$ cat src/rtl/button_conditioner_pkg.sv
// Shared types and constants for the two-channel button conditioner (package btn_pkg).
// Holds the per-channel FSM state encoding, default timing constants and a counter-width helper.
package btn_pkg;

  typedef enum logic [1:0] {
    ST_IDLE         = 2'd0,
    ST_PRESS_WAIT   = 2'd1,
    ST_PRESSED      = 2'd2,
    ST_RELEASE_WAIT = 2'd3
  } btn_state_t;

  // 10 ms debounce and 1 s long-press hold at 27 MHz
  localparam int DEFAULT_DEBOUNCE_CYCLES = 270000;
  localparam int DEFAULT_LONG_CYCLES     = 27000000;

  function automatic int cnt_width(input int a, input int b);
    int m;
    m = (a > b) ? a : b;
    return $clog2(m);
  endfunction

endpackage

$ cat src/rtl/debounce_channel.sv
// One button channel: 2-flop synchronizer, debounce FSM and counter, registered pulses.
// Long-press hold counter is only built when LONG_PRESS_EN is defined.
module debounce_channel
  import btn_pkg::*;
#(
  parameter int DEBOUNCE_CYCLES = DEFAULT_DEBOUNCE_CYCLES,
  parameter int LONG_CYCLES     = DEFAULT_LONG_CYCLES
) (
  input  logic clk,
  input  logic rst_n,
  input  logic i_btn_n,
  output logic o_level,
  output logic o_press,
  output logic o_release,
  output logic o_long_press
);

  localparam int CW = cnt_width(DEBOUNCE_CYCLES, LONG_CYCLES);
  localparam logic [CW-1:0] DB_LAST = CW'(DEBOUNCE_CYCLES - 1);
  localparam logic [CW-1:0] CNT_MAX = '1;

  logic [1:0]    r_sync;
  btn_state_t    r_state;
  btn_state_t    w_state_next;
  logic [CW-1:0] r_cnt;
  logic [CW-1:0] w_cnt_next;
  logic [CW-1:0] w_cnt_inc;
  logic          w_low;
  logic          w_press_next;
  logic          w_release_next;
  logic          w_level_next;
  logic          r_level;
  logic          r_press;
  logic          r_release;

  assign w_low     = ~r_sync[1];
  assign w_cnt_inc = (r_cnt == CNT_MAX) ? r_cnt : r_cnt + 1'b1;

  always_ff @(posedge clk or negedge rst_n) begin
    if (!rst_n) begin
      r_sync    <= 2'b11;
      r_state   <= ST_IDLE;
      r_cnt     <= '0;
      r_level   <= 1'b0;
      r_press   <= 1'b0;
      r_release <= 1'b0;
    end else begin
      r_sync    <= {r_sync[0], i_btn_n};
      r_state   <= w_state_next;
      r_cnt     <= w_cnt_next;
      r_level   <= w_level_next;
      r_press   <= w_press_next;
      r_release <= w_release_next;
    end
  end

  always_comb begin
    w_state_next   = r_state;
    w_cnt_next     = r_cnt;
    w_press_next   = 1'b0;
    w_release_next = 1'b0;
    case (r_state)
      ST_IDLE: begin
        if (w_low) begin
          w_state_next = ST_PRESS_WAIT;
          w_cnt_next   = '0;
        end
      end
      ST_PRESS_WAIT: begin
        if (!w_low) begin
          w_state_next = ST_IDLE;
        end else if (r_cnt == DB_LAST) begin
          w_state_next = ST_PRESSED;
          w_press_next = 1'b1;
        end else begin
          w_cnt_next = w_cnt_inc;
        end
      end
      ST_PRESSED: begin
        if (!w_low) begin
          w_state_next = ST_RELEASE_WAIT;
          w_cnt_next   = '0;
        end
      end
      ST_RELEASE_WAIT: begin
        if (w_low) begin
          w_state_next = ST_PRESSED;
        end else if (r_cnt == DB_LAST) begin
          w_state_next   = ST_IDLE;
          w_release_next = 1'b1;
        end else begin
          w_cnt_next = w_cnt_inc;
        end
      end
      default: w_state_next = ST_IDLE;
    endcase
    w_level_next = (w_state_next == ST_PRESSED) || (w_state_next == ST_RELEASE_WAIT);
  end

  assign o_level   = r_level;
  assign o_press   = r_press;
  assign o_release = r_release;

`ifdef LONG_PRESS_EN
  localparam logic [CW-1:0] LONG_LAST = CW'(LONG_CYCLES - 1);

  logic [CW-1:0] r_hold;
  logic          r_long_done;
  logic          r_long;

  // Hold time only accrues while PRESSED; a bounce through RELEASE_WAIT pauses it without restarting.
  always_ff @(posedge clk or negedge rst_n) begin
    if (!rst_n) begin
      r_hold      <= '0;
      r_long_done <= 1'b0;
      r_long      <= 1'b0;
    end else begin
      r_long <= 1'b0;
      if (r_state == ST_IDLE || r_state == ST_PRESS_WAIT) begin
        r_hold      <= '0;
        r_long_done <= 1'b0;
      end else if (r_state == ST_PRESSED) begin
        if (r_hold == LONG_LAST) begin
          if (!r_long_done) begin
            r_long      <= 1'b1;
            r_long_done <= 1'b1;
          end
        end else begin
          r_hold <= r_hold + 1'b1;
        end
      end
    end
  end

  assign o_long_press = r_long;
`else
  assign o_long_press = 1'b0;
`endif

endmodule

$ cat src/rtl/button_conditioner.sv
// Two-channel debouncer for active-low board buttons with press/release/long-press pulses.
// Long-press detection is enabled by defining LONG_PRESS_EN.
module button_conditioner
  import btn_pkg::*;
#(
  parameter int DEBOUNCE_CYCLES = DEFAULT_DEBOUNCE_CYCLES,
  parameter int LONG_CYCLES     = DEFAULT_LONG_CYCLES
) (
  input  logic       clk,
  input  logic       rst_n,
  input  logic [1:0] btn_n,
  output logic [1:0] level,
  output logic [1:0] press,
  // "release" is a reserved word, hence the suffix
  output logic [1:0] release_pulse,
  output logic [1:0] long_press
);

  for (genvar gi = 0; gi < 2; gi++) begin : g_ch
    debounce_channel #(
      .DEBOUNCE_CYCLES(DEBOUNCE_CYCLES),
      .LONG_CYCLES    (LONG_CYCLES)
    ) u_channel (
      .clk         (clk),
      .rst_n       (rst_n),
      .i_btn_n     (btn_n[gi]),
      .o_level     (level[gi]),
      .o_press     (press[gi]),
      .o_release   (release_pulse[gi]),
      .o_long_press(long_press[gi])
    );
  end

endmodule

$ cat config.mk
export PLATFORM = asap7
export DESIGN_NAME = button_conditioner
export DESIGN_NICKNAME = d
export VERILOG_FILES = /design/src/rtl/button_conditioner_pkg.sv /design/src/rtl/debounce_channel.sv /design/src/rtl/button_conditioner.sv
export SDC_FILE = /design/constraint.sdc
export NUM_CORES = 1
export LEC_CHECK = 0
export BUFFER_PORTS_ARGS = -buffer_cell BUFx4_ASAP7_75t_R
export CAP_MARGIN = 0
export CORE_MARGIN = 1.5
export CORE_UTILIZATION = 40
export CORNER = TC
export CTS_CLUSTER_DIAMETER = 20
export DETAILED_ROUTE_END_ITERATION = 7
export HOLD_SLACK_MARGIN = 5.0
export MAX_ROUTING_LAYER = M5
export SYNTH_ARGS = -nofsm -noshare
export SYNTH_HDL_FRONTEND = slang
export SYNTH_SLANG_ARGS = --single-unit
$ cat constraint.sdc
# times in ps, capacitances in fF
create_clock -name clk -period 350 [get_ports clk]
set_input_delay 35 -clock clk [delete_from_list [all_inputs] [get_ports clk]]
set_output_delay 35 -clock clk [all_outputs]
set_load 1 [all_outputs]
Word-level counts from Yosys, hierarchy flattened --
Index checks and enable logic that the tools add are counted.
Operators by class: mux-type cells 38, reduce and logical (&&, ||, !) cells 6, add/sub/neg operators 2, equal/unequal tests 22
Operator list (number):
- $mux W25 | 12
- $pmux W25 S4 | 2
- $add A25 B1 Y25 const B | 2
- $eq A25 B19 Y1 const B | 2
- $eq A25 B25 Y1 const B | 2
- $mux W2 | 12
- $eq A2 B2 Y1 const B | 8
- $pmux W2 S4 | 2
- $mux W1 | 10
- $ne A2 B1 Y1 const B | 4
- $ne A2 B2 Y1 const B | 4
- $reduce_and A4 Y1 | 2
- $eq A2 B1 Y1 const B | 2
- $logic_not A2 Y1 | 2
- $logic_or A1 B1 Y1 | 2
Word-level totals: word-level logic and storage cells 80, output and inout port bits 8, register bits after elaboration 64, input bits 4

Longest topological paths before layout --
Gate-level depths: netlist of the first run.
depth in word-level cells 6, mapped depth 10

Hierarchy --
From an unflattened synthesis of the first run, not the netlist that was laid out.
Second synthesis, totals: cells, all modules 432, area, all modules 59.676 um2
By module, submodules not included:
- debounce_channel (g_ch[0].u_channel) | area an instance 31.624 um2, instances 1, cells each 223
- debounce_channel (g_ch[1].u_channel) | area an instance 28.052 um2, instances 1, cells each 209

Least setup slack after synthesis of the first run --
OpenSTA, ideal clock, no wires.
path type register to register, start point register g_ch[1].u_channel.r_cnt[1], end point register g_ch[1].u_channel.r_cnt[5], clock period less this slack 383.2 ps, setup slack -33.2 ps, arrival time 354.6 ps, stages on the path, launching flop included 9, path buffers 2, cell sequence DFFASRHQNx1 -> OR5x1 -> OR3x1 -> BUFx3 -> OR3x1 -> OR3x1 -> BUFx2 -> OA211x2 -> OAI22x1
Between the ends: word-level cells in the longest chain between the ends 5, elaborated cells on any way between the ends 8
Ends and longest elaborated chain:
- start, declared | RTL line debounce_channel.sv:25 | logic [CW-1:0] r_cnt;
- start signal, assigned | RTL line debounce_channel.sv:50 | r_cnt <= w_cnt_next;
- $add A25 B1 Y25 or $eq A25 B25 Y1 (tied branches) | RTL line debounce_channel.sv:37 | assign w_cnt_inc = (r_cnt == CNT_MAX) ? r_cnt : r_cnt + 1'b1;
- $mux W25 | RTL line debounce_channel.sv:37
- $mux W25 * | RTL line debounce_channel.sv:72, debounce_channel.sv:88
- $mux W25, on equally long branches | RTL line debounce_channel.sv:86, debounce_channel.sv:70
- $pmux W25 S4 * | RTL line debounce_channel.sv:62 | case (r_state)
Mark *: on every way between the ends. The rest lies on a longest branch, timed or not. The select of a mux whose other input is x is not followed. A chain may end at the register's enable or synchronous reset.

Final worst setup path of the first run --
start point register g_ch[0].u_channel.r_cnt[2], end point register g_ch[0].u_channel.r_cnt[17]
Between the ends: word-level cells in the longest chain between the ends 5, elaborated cells on any way between the ends 8
Ends and longest elaborated chain (RTL line):
- start, declared | debounce_channel.sv:25
- start signal, assigned | debounce_channel.sv:50
- $add A25 B1 Y25 or $eq A25 B25 Y1 (tied branches) | debounce_channel.sv:37
- $mux W25 | debounce_channel.sv:37
- $mux W25 * | debounce_channel.sv:72, debounce_channel.sv:88
- $mux W25, on equally long branches | debounce_channel.sv:86, debounce_channel.sv:70
- $pmux W25 S4 * | debounce_channel.sv:62
Marks and branches as above.

==> results of run 1 <==
## kinds of logic after synthesis
kind of cell	share of synthesized area [%]
xor+xnor	0.5612
compound gates	21.99
other cells	0.1531
simple gates	26.35
flops	41.12
buf+inv	9.821
## how the worst min path moves through the flow
stage / from / to / slack [ps] / cells after the start
after floorplan: rst_n / g_ch[0].u_channel.r_sync[0] / 8 / 0
final: rst_n / g_ch[1].u_channel.o_release / 10 / 2
after global routing: btn_n[1] / g_ch[1].u_channel.r_sync[0] / 5 / 3
after global placement: g_ch[1].u_channel.r_sync[0] / g_ch[1].u_channel.r_sync[1] / 47 / 1
after CTS: btn_n[0] / g_ch[0].u_channel.r_sync[0] / 9 / 3
after detailed placement: btn_n[0] / g_ch[0].u_channel.r_sync[0] / 48 / 1
## Yosys cell counts
cell type,instances
DFFASRHQNx1,62
INVx1,47
OAI22x1,41
NAND2x1,37
OA211x2,36
BUFx2,26
NOR2x1,23
OR3x1,21
AND3x1,17
OR4x1,17
OR5x1,10
AND4x1,8
AO21x1,8
BUFx3,8
AOI21x1,7
NOR3x1,6
OR2x2,6
BUFx6f,5
OA21x2,4
AND2x2,3
AND5x1,2
BUFx4f,2
OAI21x1,2
OR4x2,2
XNOR2x2,2
AO31x2,1
NAND3x1,1
NAND3x2,1
OR3x2,1
TIEHIx1,1
TIELOx1,1
## layer usage
metal  up-vias  global-route usage [%]  share of wire [%]
M1        1660                       -                  -
M2        2470                   13.71                 39
M3         183                   13.33                 52
M4          18                   1.688                6.2
M5           0                   1.641                1.7
M6           0                       -                  0
M7           -                       -                  0
## final cells by class
type                    instances  area [sq um]
clock buffers                  11         1.327
multi-input cells             256         27.96
well taps                      86         2.508
inverters                      47         2.100
flip-flops and latches         62         23.50
repair buffers                105         9.769
clock inverters                 5        0.4811
fillers                       750         68.10
tie cells                      64         2.799
## repair_timing
item,4_1_cts,5_1_grt
cloned,1,1
pin swaps,9,3
setup endpoints to repair,42,42
hold buffers,5,0
setup buffers,7,8
resized for setup,7,7
hold endpoints to repair,49,0
## sequential cells by signal, summed over array words and instances (netlist names)
register / flops
g_ch.u_channel.r_cnt: 50
g_ch.u_channel.r_sync: 4
g_ch.u_channel.o_level: 2
g_ch.u_channel.o_press: 2
g_ch.u_channel.o_release: 2
g_ch.u_channel.r_state: 2
## power breakdown
part           internal (mW)  leakage [nW]  total (mW)  switching (mW)
logic                 0.0240          46.8      0.0610          0.0369
registers              0.127          9.02       0.130         0.00292
clock network         0.0780          2.28       0.167          0.0886
total                  0.229          58.1       0.357           0.128
## through the flow
| step | power (mW) | utilization [%] | std cells | cell area, sq um | setup WS (ps) |
|---|---|---|---|---|---|
| floorplan | 0.1765 | - | 470 | 60.17 | -30.23 |
| global placement | 0.1894 | 47.97 | 598 | 66.47 | -12.86 |
| detailed placement | 0.1901 | 47.97 | 598 | 66.47 | -17.30 |
| CTS | 0.3574 | 50.16 | 627 | 69.50 | 0.02412 |
| global route | 0.3718 | 50.85 | 636 | 70.45 | -9.081 |
| finish | 0.3571 | 50.85 | 636 | 70.45 | -1.000 |
## critical path, delay by kind of cell (launching register included)
kind | cells | cell delay (ps)
simple gates | 4 | 166
flops | 1 | 62
buf+inv | 2 | 48
compound gates | 2 | 56
## cells in the final DEF, fill, tap and decap left out, types with 3 or more instances in the layout
| master | Yosys | routed |
|---|---|---|
| BUFx4f | 2 | 4 |
| AO21x1 | 8 | 8 |
| OAI22x1 | 41 | 41 |
| INVx1 | 47 | 45 |
| OR5x1 | 10 | 10 |
| BUFx2 | 26 | 5 |
| OA21x2 | 4 | 4 |
| BUFx3 | 8 | 80 |
| DFFASRHQNx1 | 62 | 62 |
| OA211x2 | 36 | 36 |
| NAND2x1 | 37 | 37 |
| AND3x1 | 17 | 16 |
| BUFx6f | 5 | 7 |
| OR2x2 | 6 | 6 |
| NOR2x1 | 23 | 23 |
| BUFx4 | 0 | 18 |
| TIEHIx1 | 1 | 62 |
| OR3x1 | 21 | 21 |
| AOI21x1 | 7 | 7 |
| OR4x1 | 17 | 17 |
| AND4x1 | 8 | 8 |
| AND2x2 | 3 | 3 |
| NOR3x1 | 6 | 6 |
==> flow_summary.yaml, run 1 <==
min_path:
  hp-class: "input port to asynchronous set/reset pin"
floorplanning:
  die_height_um: 14.95
  start_util_pct: 41.25
  io_pins: 12
  fp.coreArea_sq_um: 138.6
  dieWidth_um: 14.95
  rows: 43
  dieArea_sq_um: 223.6
critical_path:
  crit_type: "flop to flop"
  critPathArrivalTime_ps: 397
  crit_path_end: "g_ch[0].u_channel.r_cnt[17]"
  critPathCaptureType: "flop"
  cp_common_cell: "OR4x1"
  cp_max_fo: 13
  r2r-end: "g_ch[0].u_channel.r_cnt[17]"
  r2r_start: "g_ch[0].u_channel.r_cnt[2]"
  max_stage_delay_ps: 62
  crit_start: "g_ch[0].u_channel.r_cnt[2]"
  cpMaxStageDelayCell: "DFFASRHQNx1"
  critPathRequiredTime_ps: 396
  reg2reg_slack_ps: -1
  r2r_cells: 8
  crit_chain: "BUFx3 -> OR4x1 -> OR4x1 -> OR4x1 -> OR3x2 -> BUFx6f -> OA211x2 -> OAI22x1"
  cp-start-kind: "flop"
timing:
  slew_viol_final: 0
  slew_headroom_pct: 49.82
  setup_slack_ps: -1.000
  clock.fmax_mhz: 2849
  min_period_over_period_pct: 100.3
  tightest_slew_ps: 160.6
  setup_violations: 4
  fin_crit_ps: 351.0
  setup_tns_ps: -1.427
  rsz0062_at_grt: "true"
  finalHoldViolCount: 0
  skew_ps: 5.137
  hold_slack_ps: 10.39
grt:
  grt_max_degree: 63
  grt_overflow: 0
  grt_pass1_vias: 3970
  track_usage_pct: 8.164
  grt_pass1_wl_mm: 1.854
routing:
  antenna_left: 0
  routed_via_density: 6.810
  routed_wl_mm: 1.143
  drcViolationCount: 0
  drtIter0Drc: 87
  num_vias: 4331
  drt_pre_antenna_iters: 3
  wl_m4_um: 71
  wl_per_cell_um: 1.797
  wl_m3_um: 600
  wl_m2_um: 451
synthesis:
  synth_top_area_share_pct: 41.12
  netlist_area_sq_um: 57.15
  synth_area_per_cell_sq_um: 0.1401
  syn_inst: 408
  synth-seq-cells: 62
  synth_largest_area_cell: "DFFASRHQNx1"
  synth_cell_type_count: 31
  synth_area_leaders: "DFFASRHQNx1, OAI22x1, OA211x2, NAND2x1, INVx1"
  yosys_warnings: 1
  seq_area_frac_synth_pct: 41.12
flow_run:
  drv_cap: 0
place:
  portBuffers: 9
  place_congestion: 0.5705
  dpl.hpwl_um: 760.7
power_and_ir_drop:
  p_leak_nw: 58.14
  p_per_area_nw_per_um2: 5069
  vdd_drop_max_mv: 2.127
status:
  violations: "negative setup slack"
  outcome: "finished with violations"
cts:
  clock-root-buffer: "BUFx4"
  cts.sinks: 62
  clk_latency_ps: 65
  cts_buffers: 9
  cts_tree: "built"
  clockBufferDepth: 2
  htreeDepth: 3
  clk_pin_slew_ps: 23
finish:
  final_layout_size_suffix_gt1_share_pct: 32.73
  n_antenna_cell: 0
  fin_nets: 549
  syn2layout_area_growth_pct: 23.26
Power figures use the tool's default switching activity.
==> run 2, diff against run 1 <==
CORE_UTILIZATION = 25   (was 40)
TNS_END_PERCENT = 5   (was unset)
==> run 2 against run 1 <==
  * The flow still finishes with violations (negative setup slack)
  * Worst hold slack got worse by 4.3 ps
  * Wire length increased by 2.7%
  * Die area increased by 47%
  * Sequential share of layout area about the same
  * Sequential power about the same
  * Count of clock-buffer cells in the layout increased by 3
  * Clock skew decreased by 0.82 ps
  * Design area decreased by 0.10%
  * Worst setup slack got worse by 3.0 ps
  * Highest routed layer unchanged
==> flow_summary.yaml, run 2 (synthesized netlist as in run 1, its figures left out) <==
status:
  outcome: "finished with violations"
  violations: "negative setup slack"
cts:
  cts.sinks: 62
  clk_pin_slew_ps: 22
  clockBufferDepth: 2
  clk_latency_ps: 63
  clock-root-buffer: "BUFx4"
  cts_tree: "built"
  cts_buffers: 9
  htreeDepth: 3
place:
  dpl.hpwl_um: 798.1
  placed_cells: 621
  place_congestion: 0.6080
  portBuffers: 9
  place_area_sq_um: 67.29
  post-place-ws_ps: -15.74
critical_path:
  critPathRequiredTime_ps: 406
  crit_family: "simple AND/OR/NAND/NOR gates"
  crit_start: "g_ch[0].u_channel.r_cnt[3]"
  max_stage_delay_ps: 64
  cp-start-kind: "flop"
  cp_common_cell: "OR4x1"
  critPathCaptureType: "flop"
  r2r_start: "g_ch[0].u_channel.r_cnt[3]"
  crit_chain: "BUFx3 -> OR4x1 -> OR4x1 -> OR4x1 -> OR3x2 -> BUFx6f -> NAND3x2 -> BUFx4f -> OAI22x1"
  cpMaxStageDelayCell: "DFFASRHQNx1"
  critPathArrivalTime_ps: 410
  cp_max_fo: 6
  crit_type: "flop to flop"
  worst-path-buf-inv: 3
routing:
  wl_per_cell_um: 1.806
  highest_layer: "M5"
  wl_m3_um: 628
  wl_m2_um: 455
  num_vias: 4353
  routed_wl_mm: 1.174
  routed_via_density: 6.697
  antenna_left: 0
  drt_pre_antenna_iters: 4
  drcViolationCount: 0
  drtIter0Drc: 116
  wl_m4_um: 71
finish:
  syn2layout_area_growth_pct: 23.14
  largest_register_ffs: 50
  stdcell_count: 650
  n_antenna_cell: 0
  nFillCells: 1040
  final_layout_size_suffix_gt1_share_pct: 31.11
  reg.largest.list: "g_ch.u_channel.r_cnt (50), g_ch.u_channel.r_sync (4)"
  top_register: "g_ch.u_channel.r_cnt"
  mostFrequentLayoutCells: "BUFx3, DFFASRHQNx1, TIEHIx1"
  fin_nets: 539
  final_cell_area_sq_um: 70.38
  multi_input_comb_area_sq_um: 27.95
  seq_area_sq_um: 23.50
  layout_commonest_cell: "BUFx3"
floorplanning:
  dieArea_sq_um: 328.3
  fp.coreArea_sq_um: 223.7
  rows: 55
  dieWidth_um: 18.12
  die_height_um: 18.12
  io_pins: 12
  start_util_pct: 25.55
timing:
  skew_ps: 4.321
  slew_viol_final: 0
  tightest_slew_ps: 179.2
  setup_slack_ps: -3.964
  clock.fmax_mhz: 2825
  slew_headroom_pct: 43.99
  setup_violations: 22
  min_period_over_period_pct: 101.1
  rsz0062_at_grt: "true"
  finalHoldViolCount: 0
  fin_crit_ps: 354.0
  setup_tns_ps: -47.51
  hold_slack_ps: 6.071
grt:
  grt_max_degree: 63
  grt_pass1_vias: 4146
  grt_overflow: 0
  track_usage_pct: 5.803
  grt_pass1_wl_mm: 1.942
power_and_ir_drop:
  vdd_drop_max_mv: 1.678
  p_per_area_nw_per_um2: 5041
  p_leak_nw: 56.78
min_path:
  hp-class: "input port to asynchronous set/reset pin"
flow_run:
  drv_cap: 0
-- run 2: cell types whose count changed in the layout (fill, tap and decap cells not counted) --
cell	delta
BUFx3	-12
BUFx6f	+4
BUFx2	+2
BUFx4f	-2
BUFx8	+2
INVx5	-2
AND3x1	+1
AND3x2	-1
BUFx10	-1
INVx1	+1
INVx3	-1
INVx6	-1
-- run 2: final timing paths --
check / slack [ps] / cells after the start / endpoint
setup / recovery: -4 / 9 / g_ch[0].u_channel.r_cnt[12]
hold / removal: 6 / 2 / g_ch[1].u_channel.r_cnt[19]
setup reg to reg: -4 / 9 / g_ch[0].u_channel.r_cnt[12]
hold reg to reg: 47 / 1 / g_ch[0].u_channel.r_sync[1]
max in group asynchronous: 247 / 2 / g_ch[0].u_channel.r_sync[0]
min in group clk: 13 / 3 / g_ch[1].u_channel.r_sync[0]
-- run 2: per-stage QoR --
step,util (%),power [mW]
3_5_place_dp,30.07,0.1910
5_1_grt,31.46,0.3651
6_report,31.46,0.3548
2_1_floorplan,-,0.1753
4_1_cts,31.43,0.3557
3_3_place_gp,30.07,0.1898
-- run 2: power by group --
part / total [mW] / internal [mW] / switching, mW
registers: 0.130 / 0.127 / 0.00282
clock network: 0.164 / 0.0849 / 0.0795
logic: 0.0607 / 0.0238 / 0.0368
-- run 2: timing repair --
item,CTS,global route
hold endpoints to repair,20,0
resized for setup,6,2
gates cloned,1,0
setup buffers,7,0
hold buffers,5,0
setup endpoints to repair,22,23
pin swaps,13,8
-- run 2: metal layers --
layer | global-route usage, % | up-vias
M1 | - | 1641
M2 | 9.706 | 2491
M3 | 9.640 | 202
M4 | 1.196 | 19
M5 | 0.9984 | 0
M6 | - | 0
M7 | - | -
-- run 2: area by class of cell --
class,instances,area share (%)
multi-input cells,256,39.71
inverters,47,2.942
clock buffers,14,2.300
tie cells,64,3.978
clock inverters,2,0.2279
flip-flops and latches,62,33.40
repair buffers,95,12.89
well taps,110,4.558
==> run 3, diff against run 2 <==
clock period = 435 ps   (was 350 ps; I/O delays follow)
==> run 3 against run 2 <==
  * The flow now finishes without violations
  * Total power decreased by 20%
  * Wire length is 9.2% lower
  * First-iteration DRC count up 55%
  * Register-to-register slack better by 16 ps
  * Clock power decreased by 18%
  * Design area shrank 8.1%
==> flow_summary.yaml, run 3 (synthesized netlist as in run 1, its figures left out) <==
status:
  outcome: "finished clean"
cts:
  cts.sinks: 62
  cts_buffers: 9
  clk_latency_ps: 63
  htreeDepth: 3
  clock-root-buffer: "BUFx4"
  clk_pin_slew_ps: 23
  clockBufferDepth: 2
  cts_tree: "built"
critical_path:
  max_stage_delay_ps: 78
  worst-path-buf-inv: 1
  cp-start-kind: "flop"
  r2r-end: "g_ch[0].u_channel.r_cnt[9]"
  reg2reg_slack_ps: 12
  cp.depth: 7
  crit_family: "simple AND/OR/NAND/NOR gates"
  r2r_start: "g_ch[0].u_channel.r_cnt[11]"
  critPathRequiredTime_ps: 490
  crit_type: "flop to flop"
  cp_max_fo: 26
  critPathArrivalTime_ps: 478
  crit_chain: "OR4x1 -> OR4x2 -> OR4x1 -> OR3x2 -> NAND3x2 -> BUFx3 -> OAI22x1"
  r2r_cells: 7
  crit_start: "g_ch[0].u_channel.r_cnt[11]"
  cp_common_cell: "OR4x1"
  crit_path_end: "g_ch[0].u_channel.r_cnt[9]"
  cpMaxStageDelayCell: "DFFASRHQNx1"
  critPathCaptureType: "flop"
finish:
  syn2layout_area_growth_pct: 13.14
  mostFrequentLayoutCells: "DFFASRHQNx1, TIEHIx1, INVx1"
  fin_nets: 480
  final_layout_size_suffix_gt1_share_pct: 22.66
  stdcell_count: 591
  final_cell_area_sq_um: 64.66
  largest_register_ffs: 50
  reg.largest.list: "g_ch.u_channel.r_cnt (50), g_ch.u_channel.r_sync (4)"
  top_register: "g_ch.u_channel.r_cnt"
  n_antenna_cell: 0
routing:
  routed_wl_mm: 1.066
  wl_m2_um: 422
  antenna_left: 0
  drt_pre_antenna_iters: 4
  wl_per_cell_um: 1.804
  wl_m4_um: 74
  wl_m3_um: 556
  num_vias: 4046
  drcViolationCount: 0
  routed_via_density: 6.846
  drtIter0Drc: 180
floorplanning:
  die_height_um: 18.12
  io_pins: 12
  dieWidth_um: 18.12
  fp.coreArea_sq_um: 223.7
  dieArea_sq_um: 328.3
  rows: 55
  start_util_pct: 25.55
place:
  place_congestion: 0.6159
  placed_cells: 571
  place_area_sq_um: 62.50
  dpl.hpwl_um: 710.9
  portBuffers: 9
grt:
  grt_max_degree: 63
  grt_pass1_wl_mm: 1.801
  grt_overflow: 0
  grt_pass1_vias: 3804
  track_usage_pct: 5.330
power_and_ir_drop:
  p_leak_nw: 43.96
  vdd_drop_max_mv: 1.746
  p_per_area_nw_per_um2: 4370
timing:
  skew_ps: 4.558
  setup_tns_ps: 0
  rsz0062_at_grt: "false"
  fin_crit_ps: 422.7
  tightest_slew_ps: 176.0
  slew_headroom_pct: 45.00
  clock.fmax_mhz: 2366
  slew_viol_final: 0
  setup_violations: 0
  min_period_over_period_pct: 97.18
  finalHoldViolCount: 0
flow_run:
  drv_cap: 0
min_path:
  hp-class: "input port to asynchronous set/reset pin"
==> run 3: metrics by stage <==
step | worst slack, ps | util, % | total power, mW | hold slack [ps]
global placement | 22.34 | 27.94 | 0.1499 | 46.70
CTS | 15.93 | 28.90 | 0.2849 | 8.753
floorplan | 51.76 | - | 0.1411 | 16.83
finish | 12.27 | 28.90 | 0.2826 | 1.948
global route | 5.321 | 28.90 | 0.2930 | 7.020
detailed placement | 16.82 | 27.94 | 0.1507 | 47.02
==> run 3: worst min-delay path by stage <==
stage	from	endpoint	slack, ps
after floorplan	rst_n	g_ch[0].u_channel.r_sync[0]	17
after global placement	g_ch[1].u_channel.r_sync[0]	g_ch[1].u_channel.r_sync[1]	47
after detailed placement	g_ch[1].u_channel.r_sync[0]	g_ch[1].u_channel.r_sync[1]	47
after CTS	rst_n	g_ch[1].u_channel.o_release	9
after global routing	rst_n	g_ch[1].u_channel.o_press	7
final	rst_n	g_ch[1].u_channel.o_level	2
==> run 3: routing by layer <==
metal | part of all wire, % | up-vias | global-route usage [%]
M2 | 40 | 2334 | 9.230
M5 | 1.2 | 0 | 0.8751
M6 | 0 | 0 | -
M7 | 0 | - | -
M1 | - | 1522 | -
M3 | 52 | 173 | 8.579
M4 | 6.9 | 17 | 1.160
==> run 3: layout make-up <==
class / count / area, sq um
flip-flops and latches: 62 / 23.50
tie cells: 64 / 2.799
clock buffers: 14 / 1.691
fillers: 990 / 159.1
inverters: 47 / 2.070
repair buffers: 36 / 3.281
clock inverters: 2 / 0.1604
multi-input cells: 256 / 27.95
well taps: 110 / 3.208
==> run 3: worst reg2reg max path: cells and delay by family, from the launching register on <==
kind | cells | stage delay [ps]
simple gates | 5 | 275
buf+inv | 1 | 42
flops | 1 | 78
compound gates | 1 | 21
==> run 3: repair_timing <==
item	4_1_cts	5_1_grt
hold buffers	4	0
resized for setup	0	1
setup buffers	0	0
endpoints found under the setup margin	0	1
hold endpoints to repair	2	0
==> run 3: power breakdown <==
group          leakage, nW  internal [mW]  total, mW  switching [mW]
Combinational         32.7         0.0154     0.0433          0.0279
Sequential            9.02          0.102      0.105         0.00298
Clock                 2.28         0.0718      0.134          0.0625
Total                 44.0          0.189      0.283          0.0933
